## src/rtl/dcache_wb_axi.sv

```systemverilog
// dcache_wb_axi: write-back buffer plus AXI write master for the data cache.
// Evicted dirty lines are queued in a DEPTH-entry FIFO. Each entry is drained
// as one INCR burst of LINE_WORDS 32-bit beats. An entry is popped only after
// its B response, so a refill probe (q_addr/q_hit) still sees the line while
// its burst is in flight.
// Ports:
//   clk, rst                     clock, async active-high reset
//   wb_req/wb_addr/wb_data       line push from dcache; wb_ready = FIFO not full
//   q_addr/q_hit                 combinational line-address probe of valid entries
//   wb_empty                     nothing queued and master idle
//   wb_err                       sticky, set by any non-OKAY B response
//   aw*/w*/b*                    AXI write address / data / response channels
module dcache_wb_axi #(
  parameter int         LINE_WORDS = 8,
  parameter int         DEPTH      = 2,
  parameter logic [3:0] AXI_ID     = 4'd1
) (
  input  logic                     clk,
  input  logic                     rst,
  input  logic                     wb_req,
  input  logic [31:0]              wb_addr,
  input  logic [LINE_WORDS*32-1:0] wb_data,
  output logic                     wb_ready,
  input  logic [31:0]              q_addr,
  output logic                     q_hit,
  output logic                     wb_empty,
  output logic                     wb_err,
  output logic [3:0]               awid,
  output logic [31:0]              awaddr,
  output logic [7:0]               awlen,
  output logic [2:0]               awsize,
  output logic [1:0]               awburst,
  output logic [1:0]               awlock,
  output logic [3:0]               awcache,
  output logic [2:0]               awprot,
  output logic                     awvalid,
  input  logic                     awready,
  output logic [3:0]               wid,
  output logic [31:0]              wdata,
  output logic [3:0]               wstrb,
  output logic                     wlast,
  output logic                     wvalid,
  input  logic                     wready,
  input  logic [3:0]               bid,
  input  logic [1:0]               bresp,
  input  logic                     bvalid,
  output logic                     bready
);
  localparam int OFF_W  = $clog2(LINE_WORDS*4);
  localparam int PTR_W  = (DEPTH > 1) ? $clog2(DEPTH) : 1;
  localparam int CNT_W  = $clog2(DEPTH+1);
  localparam int BEAT_W = $clog2(LINE_WORDS);
  localparam int LINE_W = LINE_WORDS*32;

  typedef enum logic [1:0] {S_IDLE, S_AW, S_W, S_B} state_t;

  state_t            state;
  logic [31:0]       addr_mem [DEPTH];
  logic [LINE_W-1:0] data_mem [DEPTH];
  logic [DEPTH-1:0]  vld;
  logic [PTR_W-1:0]  head, tail;
  logic [CNT_W-1:0]  count;
  logic [BEAT_W-1:0] beat;
  logic [LINE_W-1:0] head_line;
  logic              push, pop;
  logic              unused_bits;

  function automatic logic [PTR_W-1:0] ptr_inc(input logic [PTR_W-1:0] p);
    return (p == PTR_W'(DEPTH-1)) ? '0 : p + 1'b1;
  endfunction

  assign wb_ready = (count != CNT_W'(DEPTH));
  assign push     = wb_req & wb_ready;
  assign pop      = (state == S_B) & bvalid;
  assign wb_empty = (count == '0) && (state == S_IDLE);

  // Offset bits are dropped on entry so the stored address is the bus address.
  always_ff @(posedge clk) begin
    if (push) begin
      addr_mem[tail] <= {wb_addr[31:OFF_W], {OFF_W{1'b0}}};
      data_mem[tail] <= wb_data;
    end
  end

  // Handshake decodes come only from registered state/beat, never from
  // the slave's ready/valid inputs.
  assign awvalid   = (state == S_AW);
  assign wvalid    = (state == S_W);
  assign bready    = (state == S_B);
  assign wlast     = wvalid && (beat == BEAT_W'(LINE_WORDS-1));
  assign head_line = data_mem[head];
  assign awaddr    = addr_mem[head];
  assign wdata     = head_line[32*beat +: 32];

  assign awid    = AXI_ID;
  assign wid     = AXI_ID;
  assign awlen   = 8'(LINE_WORDS-1);
  assign awsize  = 3'b010;
  assign awburst = 2'b01;
  assign awlock  = 2'b00;
  assign awcache = 4'h0;
  assign awprot  = 3'b000;
  assign wstrb   = 4'hf;

  // A push and a pop never target the same slot: a pop needs count>0 and a
  // push needs count<DEPTH, so head != tail whenever both happen.
  always_ff @(posedge clk or posedge rst) begin
    if (rst) begin
      state  <= S_IDLE;
      vld    <= '0;
      head   <= '0;
      tail   <= '0;
      count  <= '0;
      beat   <= '0;
      wb_err <= 1'b0;
    end else begin
      if (push) begin
        vld[tail] <= 1'b1;
        tail      <= ptr_inc(tail);
      end
      if (pop) begin
        vld[head] <= 1'b0;
        head      <= ptr_inc(head);
      end
      if (push && !pop)      count <= count + 1'b1;
      else if (pop && !push) count <= count - 1'b1;
      case (state)
        S_IDLE: if (count != '0) state <= S_AW;
        S_AW:   if (awready) state <= S_W;
        S_W: if (wready) begin
          if (wlast) begin
            beat  <= '0;
            state <= S_B;
          end else begin
            beat <= beat + 1'b1;
          end
        end
        S_B: if (bvalid) begin
          state <= S_IDLE;
          if (bresp != 2'b00) wb_err <= 1'b1;
        end
        default: state <= S_IDLE;
      endcase
    end
  end

  always_comb begin
    q_hit = 1'b0;
    for (int i = 0; i < DEPTH; i++)
      if (vld[i] && (addr_mem[i][31:OFF_W] == q_addr[31:OFF_W])) q_hit = 1'b1;
  end

  assign unused_bits = ^{bid, wb_addr[OFF_W-1:0], q_addr[OFF_W-1:0]};
endmodule

```

## config.mk

```make
export PLATFORM = ihp-sg13g2
export DESIGN_NAME = dcache_wb_axi
export DESIGN_NICKNAME = d
export VERILOG_FILES = /design/src/rtl/dcache_wb_axi.sv
export SDC_FILE = /design/constraint.sdc
export NUM_CORES = 1
export LEC_CHECK = 0
export BUFFER_PORTS_ARGS = -buffer_cell sg13g2_buf_2
export CORE_ASPECT_RATIO = 0.8
export CORE_MARGIN = 22
export CORE_UTILIZATION = 40
export CTS_BUF_LIST = sg13g2_buf_8
export DETAILED_ROUTE_END_ITERATION = 16
export PLACE_DENSITY = 0.66
export SLEW_MARGIN = 30
export SYNTH_ARGS = -nofsm -noshare
export SYNTH_HDL_FRONTEND = slang
export SYNTH_SLANG_ARGS = --single-unit
```

## constraint.sdc

```tcl
create_clock -name clk -period 1.28 [get_ports clk]
set_clock_uncertainty 0.2 [all_clocks]
set_input_delay 0.128 -clock clk [delete_from_list [all_inputs] [get_ports clk]]
set_output_delay 0.128 -clock clk [all_outputs]
set_load 0.03 [all_outputs]
```

==> metrics, run 1 <==
Metal4 Wirelength=1.56 mm; Max Cap Viol=0; crit path buf inv count=4; first-pass GRT wire length=178 mm; Cell Area, Synth=50200 um^2; mean area per synthesized cell=26.7 um^2; Post-Syn Instances=1877; Worst Path Required=950 ps; antenna fix cells=0; sequential share of the synthesized area=0.564; fin crit share=1.71; max-fanout violation count=1; clock sinks=578; critical path endpoint category=output port; CTS Buf Count=90; RSZ-0062 raised after global routing=true; global placement routability congestion=0.566; Bufs on Longest Clock Path=3; worst-margin pin slew=314 ps; Clk Latency, worst-skew pair=390 ps; die height=361 um; initial antenna violation count=0; Post-DP HPWL=96.7 mm; Layout Cells excl Fill=3654; # setup viols final=548; vias in the first global route=21900; Routed Metal2 length=67.4 mm; Startpoint Class=register; simple-gate portion of the synthesized area=0.0258; Yosys cell types=31; total power=91.3 mW; GRT overflow=0; Total GRT Usage=0.0986; vias per inst=5.36; Chip Width=440 um; combinational family with the most area after synthesis=multiplexers; Slew Limit Fails=0; CP peak stage delay=290 ps; Layout area overhead=46.2%; Lkg Pwr=3910 nW; failing checks=fanout limit, setup timing; most common cell in the netlist=mux2_1; HP Class=in2reg; Core Util, Final=0.591; layout cell share with drive strength beyond 1=0.224; Final Hold Viols=0; largest net degree at the start of global routing=17; Slew Limit Headroom=0.875; Tapcells=0; Initial Util=0.404; ys flop type=dfrbpq_1; clk slew on worst S/H paths=30 ps; TritonRoute pass-1 iters=4; DRC violations left=0; clock root buffer=buf_8; Yosys top cell area share=0.564; Max Clk Rate=0.458 GHz; IO Count=438; H-tree lvl count=4; Total Neg Setup Slack=-59470 ps; slowest library cell on the worst path=a221oi_1; Peak VDD IR=0.0208 V; final WL=124 mm; TritonCTS clock tree=built; post-synthesis mux area share=0.309; WL per Instance=33.8 um; Via Count=19600; Rows=83; synth top area cells=dfrbpq_1 (56%), mux2_1 (26%), mux4_1 (4.9%); post-synthesis compound-gate area fraction=0.0272; area leader, netlist=dfrbpq_1; synthesis-stage register bit count=578; crit path cell chain=buf_1, buf_8, buf_2, mux2_1, a22oi_1, and2_2, or2_1, a221oi_1, buf_2; cell mode on critical path=buf_2; Critical Path Fanout Max=6; die area=159000 um^2; DR WL Metal3=54.6 mm; status=finished, violations left; # port buffers=384; final hold slack=97.6 ps; Placed Cells=3160; yosys warns=1; crit path DAT=1860 ps; critical path type=reg2out; min setup slack post-route=-904 ps; Top delay family on crit path=buffers and inverters; Nets=3979; core area=124000 um^2; PwrDens=1240 nW/um^2; Tmin final=2180 ps; xor/xnor cell area share of the yosys netlist=0.0176; Initial DRC Count=924; most frequent cells after synthesis=mux2_1 (721), dfrbpq_1 (578), buf_8 (67), a221oi_1 (65), mux4_1 (64); Routed Antenna Nets=0
==> layer usage <==
layer	track usage	part of all wire
Metal2	0.240	0.55
Metal3	0.160	0.44
Metal4	0.00189	0.013
Metal5	0	0.000081
==> logic make-up (layout without fill, tap and decap cells) <==
group	after synthesis	after routing
xor gates and xnor gates	61	61
DFF	578	578
muxes	785	785
other	2	605
and+or+nand+nor	137	137
buffers and inverters	209	1383
AOI/OAI and AO/OA	105	105
==> registers in the layout, indices dropped and copies added (netlist names) <==
signal and count:
tail 1, addr_mem 54, count 2, vld 2
head 1, beat 3, state 2, data_mem 512
wb_err 1
==> worst paths after layout <==
kind	slack, ps	cells past startpoint	start	to
setup / recovery	-900	9	head$_DFFE_PP0P_	wdata[30]
hold / removal	100	3	wb_data[145]	data_mem[0][145]$_DFFE_PP_
hold reg to reg	110	1	tail$_DFFE_PP0P_	tail$_DFFE_PP0P_
max in group asynchronous	400	4	rst	vld[1]$_DFF_PP0_
setup reg to reg	-90	9	count[0]$_DFFE_PP0P_	data_mem[1][7]$_DFFE_PP_
min in group asynchronous	290	3	rst	state[1]$_DFFE_PP0P_
==> placed cells by master, fill, tap and decap left out, types with 2 or more instances in the layout <==
master         count
a22oi_1           34
nor2_2             2
and2_2            28
buf_16           116
mux2_1           717
mux2_2             4
nand3_1            6
buf_2            394
buf_4             42
nor4_2             2
inv_1             36
xor2_1            39
dlygate4sd3_1    291
mux4_1            64
and2_1             6
xnor2_1           22
buf_1            292
dfrbpq_2           5
dfrbpq_1         573
nor3_1             2
nand4_1            6
inv_2              2
tielo             28
nor2b_2           11
tiehi            577
or2_1             32
nor2b_1           24
nand2_1            2
nor4_1            10
a221oi_1          65
and3_1             2
buf_8            209
o21ai_1            4
==> power by group <==
| part | internal [mW] | switching (mW) |
|---|---|---|
| Combinational | 25.1 | 15.6 |
| Sequential | 37.0 | 3.35 |
| Clock | 5.59 | 4.72 |
==> stage by stage <==
stage                     area [um^2]  worst slack [ps]
after floorplan                 55100              -184
after global placement          61300              -613
after detailed placement        61300              -653
after CTS                       71800              -955
after global routing            73400             -1050
final                           73400              -904
==> worst min-delay path, cell delays in order <==
cell,delay (ps)
dlygate4sd3_1,340
buf_2,70
mux2_1,80
==> area by class of cell <==
type	count	area, um^2
Tie cell	605	4390
Sequential cell	578	28300
Inverter	37	203
Multi-Input combinational cell	1088	19200
Timing Repair Buffer	1247	19000
Fill cell	5893	50700
Clock buffer	97	2290
Clock inverter	2	18.1
==> repair_timing <==
| item | in CTS | in global routing |
|---|---|---|
| setup buffers | 77 | 47 |
| pin swaps | 76 | 62 |
| resized for setup | 266 | 147 |
| endpoints found under the setup margin | 488 | 614 |
| hold buffers | 291 | 0 |
| endpoints found under the hold margin | 583 | 0 |
| cloned | 0 | 0 |
Note: power is estimated with default switching activity, not from simulation.
==> inputs of run 2 (changes only) <==
- CORE_ASPECT_RATIO: 0.8 -> not set
==> run 2 against run 1 <==
  * The run still ends with fanout limit, setup timing unresolved
  * First-iteration DRC count increased by 27%
  * Non-clock buffer count increased by 185
  * Worst hold slack improved by 15 ps
  * Sequential share of layout area decreased by 1.4 points
  * Die area decreased by 0.12%
  * Cell count increased by 5.1%
  * Utilization increased by 2.0 points
  * Sequential power about the same
  * Critical path depth unchanged
  * Fmax decreased by 2.3%
  * Count of clock-buffer cells in the layout unchanged
  * Register-to-register slack got worse by 170 ps
  * Largest cell class unchanged
  * Highest routed layer is now Metal4
==> metrics, run 2 (synthesis gave the netlist of run 1 again) <==
Routed Metal2 length=75.2 mm (+12%); die height=398 um (+10%); commonest non-fill, non-tap cells in the layout=mux2_1 (719), tiehi (577), dfrbpq_1 (570); Chip Width=398 um (-9.5%); clock share of power=0.113 (about the same); Hold Path Depth=3 (unchanged); fin crit share=1.75 (+0.0398); Clk Latency, worst-skew pair=390 ps (about the same); Min-Delay Endpoint=data_mem[0][146]$_DFFE_PP_; Worst R2R Setup Slack=-260 ps (-170 ps); DR WL Metal3=55.9 mm (+2.3%); Rows=93 (+12%); total power=91.9 mW (+0.62%); final hold slack=112 ps (+14.7 ps); slowest library cell on the worst path=a221oi_1; CP peak stage delay=290 ps (about the same); internal power=67.5 mW (-0.28%); antenna fix cells=0 (unchanged); hold_sp=wb_data[146]; TritonCTS clock tree=built; status=finished, violations left; global placement routability congestion=0.610 (+7.8%); reg2reg end=data_mem[0][237]$_DFFE_PP_; Max Cap Viol=0 (unchanged); Tapcells=0 (unchanged); cell mode on critical path=buf_8; min setup slack post-route=-955 ps (-50.9 ps); HP Class=in2reg; vias per inst=5.59 (+4.2%); IO Count=438 (unchanged); WL per Instance=35.4 um (+4.6%); PwrDens=1210 nW/um^2 (-2.9%); Lkg Pwr=3850 nW (-1.6%); Bufs on Longest Clock Path=3 (unchanged); worst r2r src=count[0]$_DFFE_PP0P_; final WL=136 mm (+9.9%); cell depth of the worst flop-to-flop path=11 (+2); H-tree lvl count=4 (unchanged); top sig layer=Metal4; max-fanout violation count=1 (unchanged); Tmin final=2230 ps (+50.9 ps); die area=159000 um^2 (-0.12%); core area=124000 um^2 (+0.22%); layout cell share with drive strength beyond 1=0.214 (-0.0106); Nets=4164 (+4.6%); largest register by flop count=data_mem; Net Switching=24.4 mW (+3.2%); largest net degree at the start of global routing=17 (unchanged); clk slew on worst S/H paths=30 ps (about the same); RSZ-0062 raised after global routing=true; Initial DRC Count=1170 (+27%); crit path cell chain=buf_8, buf_16, mux2_1, a22oi_1, buf_8, and2_2, or2_1, a221oi_1, buf_2; Final Hold Viols=0 (unchanged); Layout area overhead=51.6%; Startpoint Class=register; Slew Limit Headroom=0.861 (-0.0141); critical path endpoint category=output port; Critical Path Fanout Max=6 (unchanged); critical path type=reg2out; Routed Antenna Nets=0 (unchanged); clock root buffer=buf_8; Metal4 Wirelength=4.69 mm (+200%); Max Clk Rate=0.447 GHz (-2.3%); switching share of power=0.266 (+0.00663); Slew Limit Fails=0 (unchanged); failing checks=fanout limit, setup timing; TritonRoute pass-1 iters=5 (+1); # setup viols final=575 (+4.9%); Worst Path Required=950 ps (about the same); initial antenna violation count=0 (unchanged); biggest regs=data_mem x512, addr_mem x54, beat x3; Flop pwr share=0.441 (about the same); crit path DAT=1910 ps (+50 ps); CTS Buf Count=90 (unchanged); vias in the first global route=21900 (-0.31%); # port buffers=384 (unchanged); most common cell after layout, fill and taps aside=mux2_1; DRC violations left=0 (unchanged); Comb pwr share=0.447 (about the same); Initial Util=0.404 (-0.000879); Total GRT Usage=0.0997 (+0.00103); GRT overflow=0 (unchanged); Largest register FFs=512 (unchanged); worst-margin pin slew=349 ps (+35.4 ps); Via Count=21500 (+9.5%); clock sinks=578 (unchanged); Peak VDD IR=0.0379 V (+83%); Post-DP HPWL=97.7 mm (+1.1%); first-pass GRT wire length=178 mm (+0.24%)
==> run 2: changes by cell type in the layout (fill, tap and decap cells not counted), moves of 7 or more <==
cell	before	now
dlygate4sd3_1	291	498
buf_1	292	268
buf_16	116	98
buf_4	42	55
inv_1	36	26
inv_2	2	10
nor2b_1	24	31
nor2b_2	11	4
==> run 2: critical path: cells and delay by family, from the launching register on <==
family                 cells  cell delay, ps
buffers and inverters      4             510
AO/OA/AOI/OAI              2             400
multiplexers               1             150
AND/OR/NAND/NOR            2             200
flip-flops                 1             240
==> run 2: metrics by stage <==
step | worst slack (ps) | setup TNS, ps | util | area (um^2) | cells
floorplan | -184 | -12950 | - | 55100 | 2480
finish | -955 | -93640 | 0.612 | 76100 | 3840
CTS | -951 | -47710 | 0.568 | 70600 | 3564
detailed placement | -682 | -88220 | 0.489 | 60800 | 3151
global route | -1180 | -151100 | 0.612 | 76100 | 3840
global placement | -715 | -86450 | 0.489 | 60800 | 3149
==> run 2: worst max path at each step <==
stage / start / slack, ps / endpoint / depth (start not counted)
floorplan: beat[1]$_DFFE_PP0P_ / -180 / wdata[10] / 8
detailed placement: head$_DFFE_PP0P_ / -680 / wdata[22] / 9
global placement: head$_DFFE_PP0P_ / -710 / wdata[22] / 9
global route: head$_DFFE_PP0P_ / -1180 / wdata[4] / 8
finish: head$_DFFE_PP0P_ / -950 / wdata[24] / 9
CTS: head$_DFFE_PP0P_ / -950 / wdata[24] / 9
==> run 2: timing repair <==
item                       in CTS  in global routing
setup endpoints to repair     596                565
setup buffers                  29                 79
resized for setup             283                145
hold endpoints to repair      582                396
pin swaps                      80                 72
cloned                          0                  0
hold buffers                  290                208
==> run 2: routing by layer <==
layer / GRT usage / up-vias
Metal5: 0 / -
Metal4: 0.00172 / 0
Metal3: 0.159 / 502
Metal2: 0.247 / 10200
Metal1: - / 10700
==> run 2: power groups by stage <==
stage	Clock [mW]	Combinational [mW]	Sequential (mW)
3_3_place_gp	0	32.8	40.3
5_1_grt	11.1	43.5	41.1
2_1_floorplan	0	22.5	39.2
4_1_cts	10.4	37.7	40.4
6_report	10.4	41.0	40.5
3_5_place_dp	0	33.2	40.6
==> run 2: final cells by class <==
cell class / count / area [um^2]
flip-flops and latches: 578 / 28300
clock buffers: 97 / 2290
clock inverters: 3 / 21.8
inverters: 37 / 236
fillers: 5574 / 48300
tie cells: 605 / 4390
repair buffers: 1432 / 21700
multi-input cells: 1088 / 19100
==> inputs of run 3 (changes only) <==
- BUFFER_PORTS_ARGS: -buffer_cell sg13g2_buf_2 -> -buffer_cell sg13g2_buf_4
- MAX_ROUTING_LAYER: not set -> Metal4
- RECOVER_POWER: not set -> 100
==> run 3 against run 2 <==
  * The flow still finishes with violations (fanout limit, setup timing)
  * Total power up 2.1%
  * Utilization rose by 0.49 points
  * Sequential power about the same
  * Sequential share of layout area is 0.30 points lower
  * Register-to-register slack improved by 40 ps
  * Flip-flop and latch count is the same
  * Worst setup slack gained 68 ps
  * Critical path depth rose by 2
  * Critical path type unchanged
==> metrics, run 3 (synthesis gave the netlist of run 1 again) <==
commonest non-fill, non-tap cells in the layout=mux2_1 (720), tiehi (577), dfrbpq_1 (572); worst-margin pin slew=329 ps (-19.9 ps); Peak VDD IR=0.0324 V (-15%); Metal2 Use GR=0.251 (+0.00380); fin crit share=1.69 (-0.0533); clock sinks=578 (unchanged); area occupied by multi-input gates=19100 um^2 (about the same); failing checks=fanout limit, setup timing; WL per Instance=34.9 um (-1.3%); max-fanout violation count=1 (unchanged); Slew Limit Headroom=0.869 (+0.00792); clk slew on worst S/H paths=40 ps (about the same); Max Cap Viol=0 (unchanged); Final Hold Viols=0 (unchanged); Worst Path Required=950 ps (about the same); Tmin final=2170 ps (-68.2 ps); Total GRT Usage=0.140 (+0.0400); clock share of power=0.111 (-0.002); TritonCTS clock tree=built; largest net degree at the start of global routing=17 (unchanged); Filler Cell Count=5525 (-0.88%); final WL=128 mm (-5.9%); Startpoint Class=register; most common cell after layout, fill and taps aside=mux2_1; initial antenna violation count=2 (+2); vias in the first global route=22100 (+0.85%); switching share of power=0.258 (-0.00717); Post-Place Worst Slack=-570 ps (+112 ps); Chip Width=398 um (unchanged); Core Util, Final=0.617 (+0.00495); core area=124000 um^2 (unchanged); min setup slack post-route=-887 ps (+68.2 ps); Net Switching=24.2 mW (-0.66%); Largest register FFs=512 (unchanged); Max Clk Rate=0.462 GHz (+3.1%); Initial Util=0.404 (unchanged); Clk Latency, worst-skew pair=390 ps (about the same); Initial DRC Count=1050 (-10%); Tapcells=0 (unchanged); Bufs on Longest Clock Path=3 (unchanged); Post-DP HPWL=97.0 mm (-0.74%); die area=159000 um^2 (unchanged); Reg area=28300 um^2 (about the same); IO Count=438 (unchanged); biggest regs=data_mem x512, addr_mem x54, beat x3; # port buffers=384 (unchanged); Critical Path Fanout Max=6 (unchanged); # setup viols final=626 (+8.9%); TritonRoute pass-1 iters=4 (-1); Via Count=20100 (-6.5%); Rows=93 (unchanged); gr busiest metal=Metal2; Nets=3987 (-4.3%); PwrDens=1220 nW/um^2 (+1.3%); crit path DAT=1840 ps (-70 ps); layout cell share with drive strength beyond 1=0.223 (+0.00930); Metal3 Use GR=0.161 (+0.00274); critical path type=reg2out; H-tree lvl count=4 (unchanged); largest register by flop count=data_mem; Layout area overhead=52.8%; clock root buffer=buf_8; status=finished, violations left; Flop pwr share=0.430 (-0.011); global placement routability congestion=0.764 (+25%); first-pass GRT wire length=181 mm (+1.7%); Slew Limit Fails=0 (unchanged); CTS Buf Count=90 (unchanged); GRT overflow=0 (unchanged); Worst R2R Setup Slack=-220 ps (+40 ps); GRT Metal4 Usage=0.00127 (-0.000449); die height=398 um (unchanged); Routed Antenna Nets=0 (unchanged); Comb pwr share=0.459 (+0.012); RSZ-0062 raised after global routing=true; Lkg Pwr=3850 nW (about the same); DRC violations left=0 (unchanged); Total Neg Setup Slack=-98150 ps (-4510 ps); critical path endpoint category=output port; HP Class=reg2reg; vias per inst=5.48 (-2.0%); internal power=69.6 mW (+3.1%)
## run 3: cell count changes in the layout (fill, tap and decap cells not counted), sizes merged
| cell | before | now |
|---|---|---|
| buf | 1031 | 1051 |
| dlygate4sd2 | 0 | 1 |
| dlygate4sd3 | 498 | 302 |
| inv | 40 | 37 |
| antennanp | 0 | 2 |
## run 3: worst max-delay path, stage by stage, from the launching register on
cell and delay [ps]:
dfrbpq_2 200, buf_16 100, buf_16 90, buf_16 80, buf_1 70, buf_2 80
mux2_1 140, a22oi_1 80, and2_1 100, or2_1 110, a221oi_1 220, buf_4 190
## run 3: worst paths after layout
check | depth (start not counted) | from | end
worst max-delay path | 11 | head$_DFFE_PP0P_ | wdata[25]
worst min-delay path | 1 | wb_err$_DFFE_PP0P_ | wb_err$_DFFE_PP0P_
worst max register to register | 10 | count[0]$_DFFE_PP0P_ | data_mem[0][0]$_DFFE_PP_
worst min register to register | 1 | wb_err$_DFFE_PP0P_ | wb_err$_DFFE_PP0P_
max in group asynchronous | 4 | rst | beat[1]$_DFFE_PP0P_
min in group asynchronous | 3 | rst | wb_err$_DFFE_PP0P_
## run 3: stage by stage
stage	power, mW	cells	hold slack (ps)	area, um^2
floorplan	61.8	2480	14.9	55100
global placement	73.5	3132	78.4	62500
detailed placement	74.2	3133	102	62500
CTS	90.7	3596	36.4	73800
global route	97.8	3663	8.60	76700
finish	93.8	3664	104	76700
## run 3: repair_timing
item | 4_1_cts | 5_1_grt
endpoints found under the hold margin | 581 | 14
hold buffers | 290 | 12
setup buffers | 75 | 80
gates resized for setup | 353 | 202
endpoints found under the setup margin | 533 | 631
pin swaps | 84 | 76
## run 3: final cells by class
type	count	share of cell area
sequential	578	0.369
timing repair buffer	1255	0.290
tie	605	0.0573
multi-input combinational	1088	0.250
clock buffer	99	0.0304
antenna	2	0.000142
inverter	37	0.00274
## run 3: power groups by stage
stage	sequential, mW	combinational, mW	clock, mW
finish	40.4	43.1	10.4
global route	41.1	45.6	11.2
CTS	40.3	39.9	10.5
detailed placement	40.5	33.6	0
global placement	40.2	33.3	0
floorplan	39.2	22.5	0
## run 3: layer usage
metal,routed length (um),vias up
Metal3,55000,289
Metal1,-,10400
Metal5,0,-
Metal4,2090,0
Metal2,70700,9398
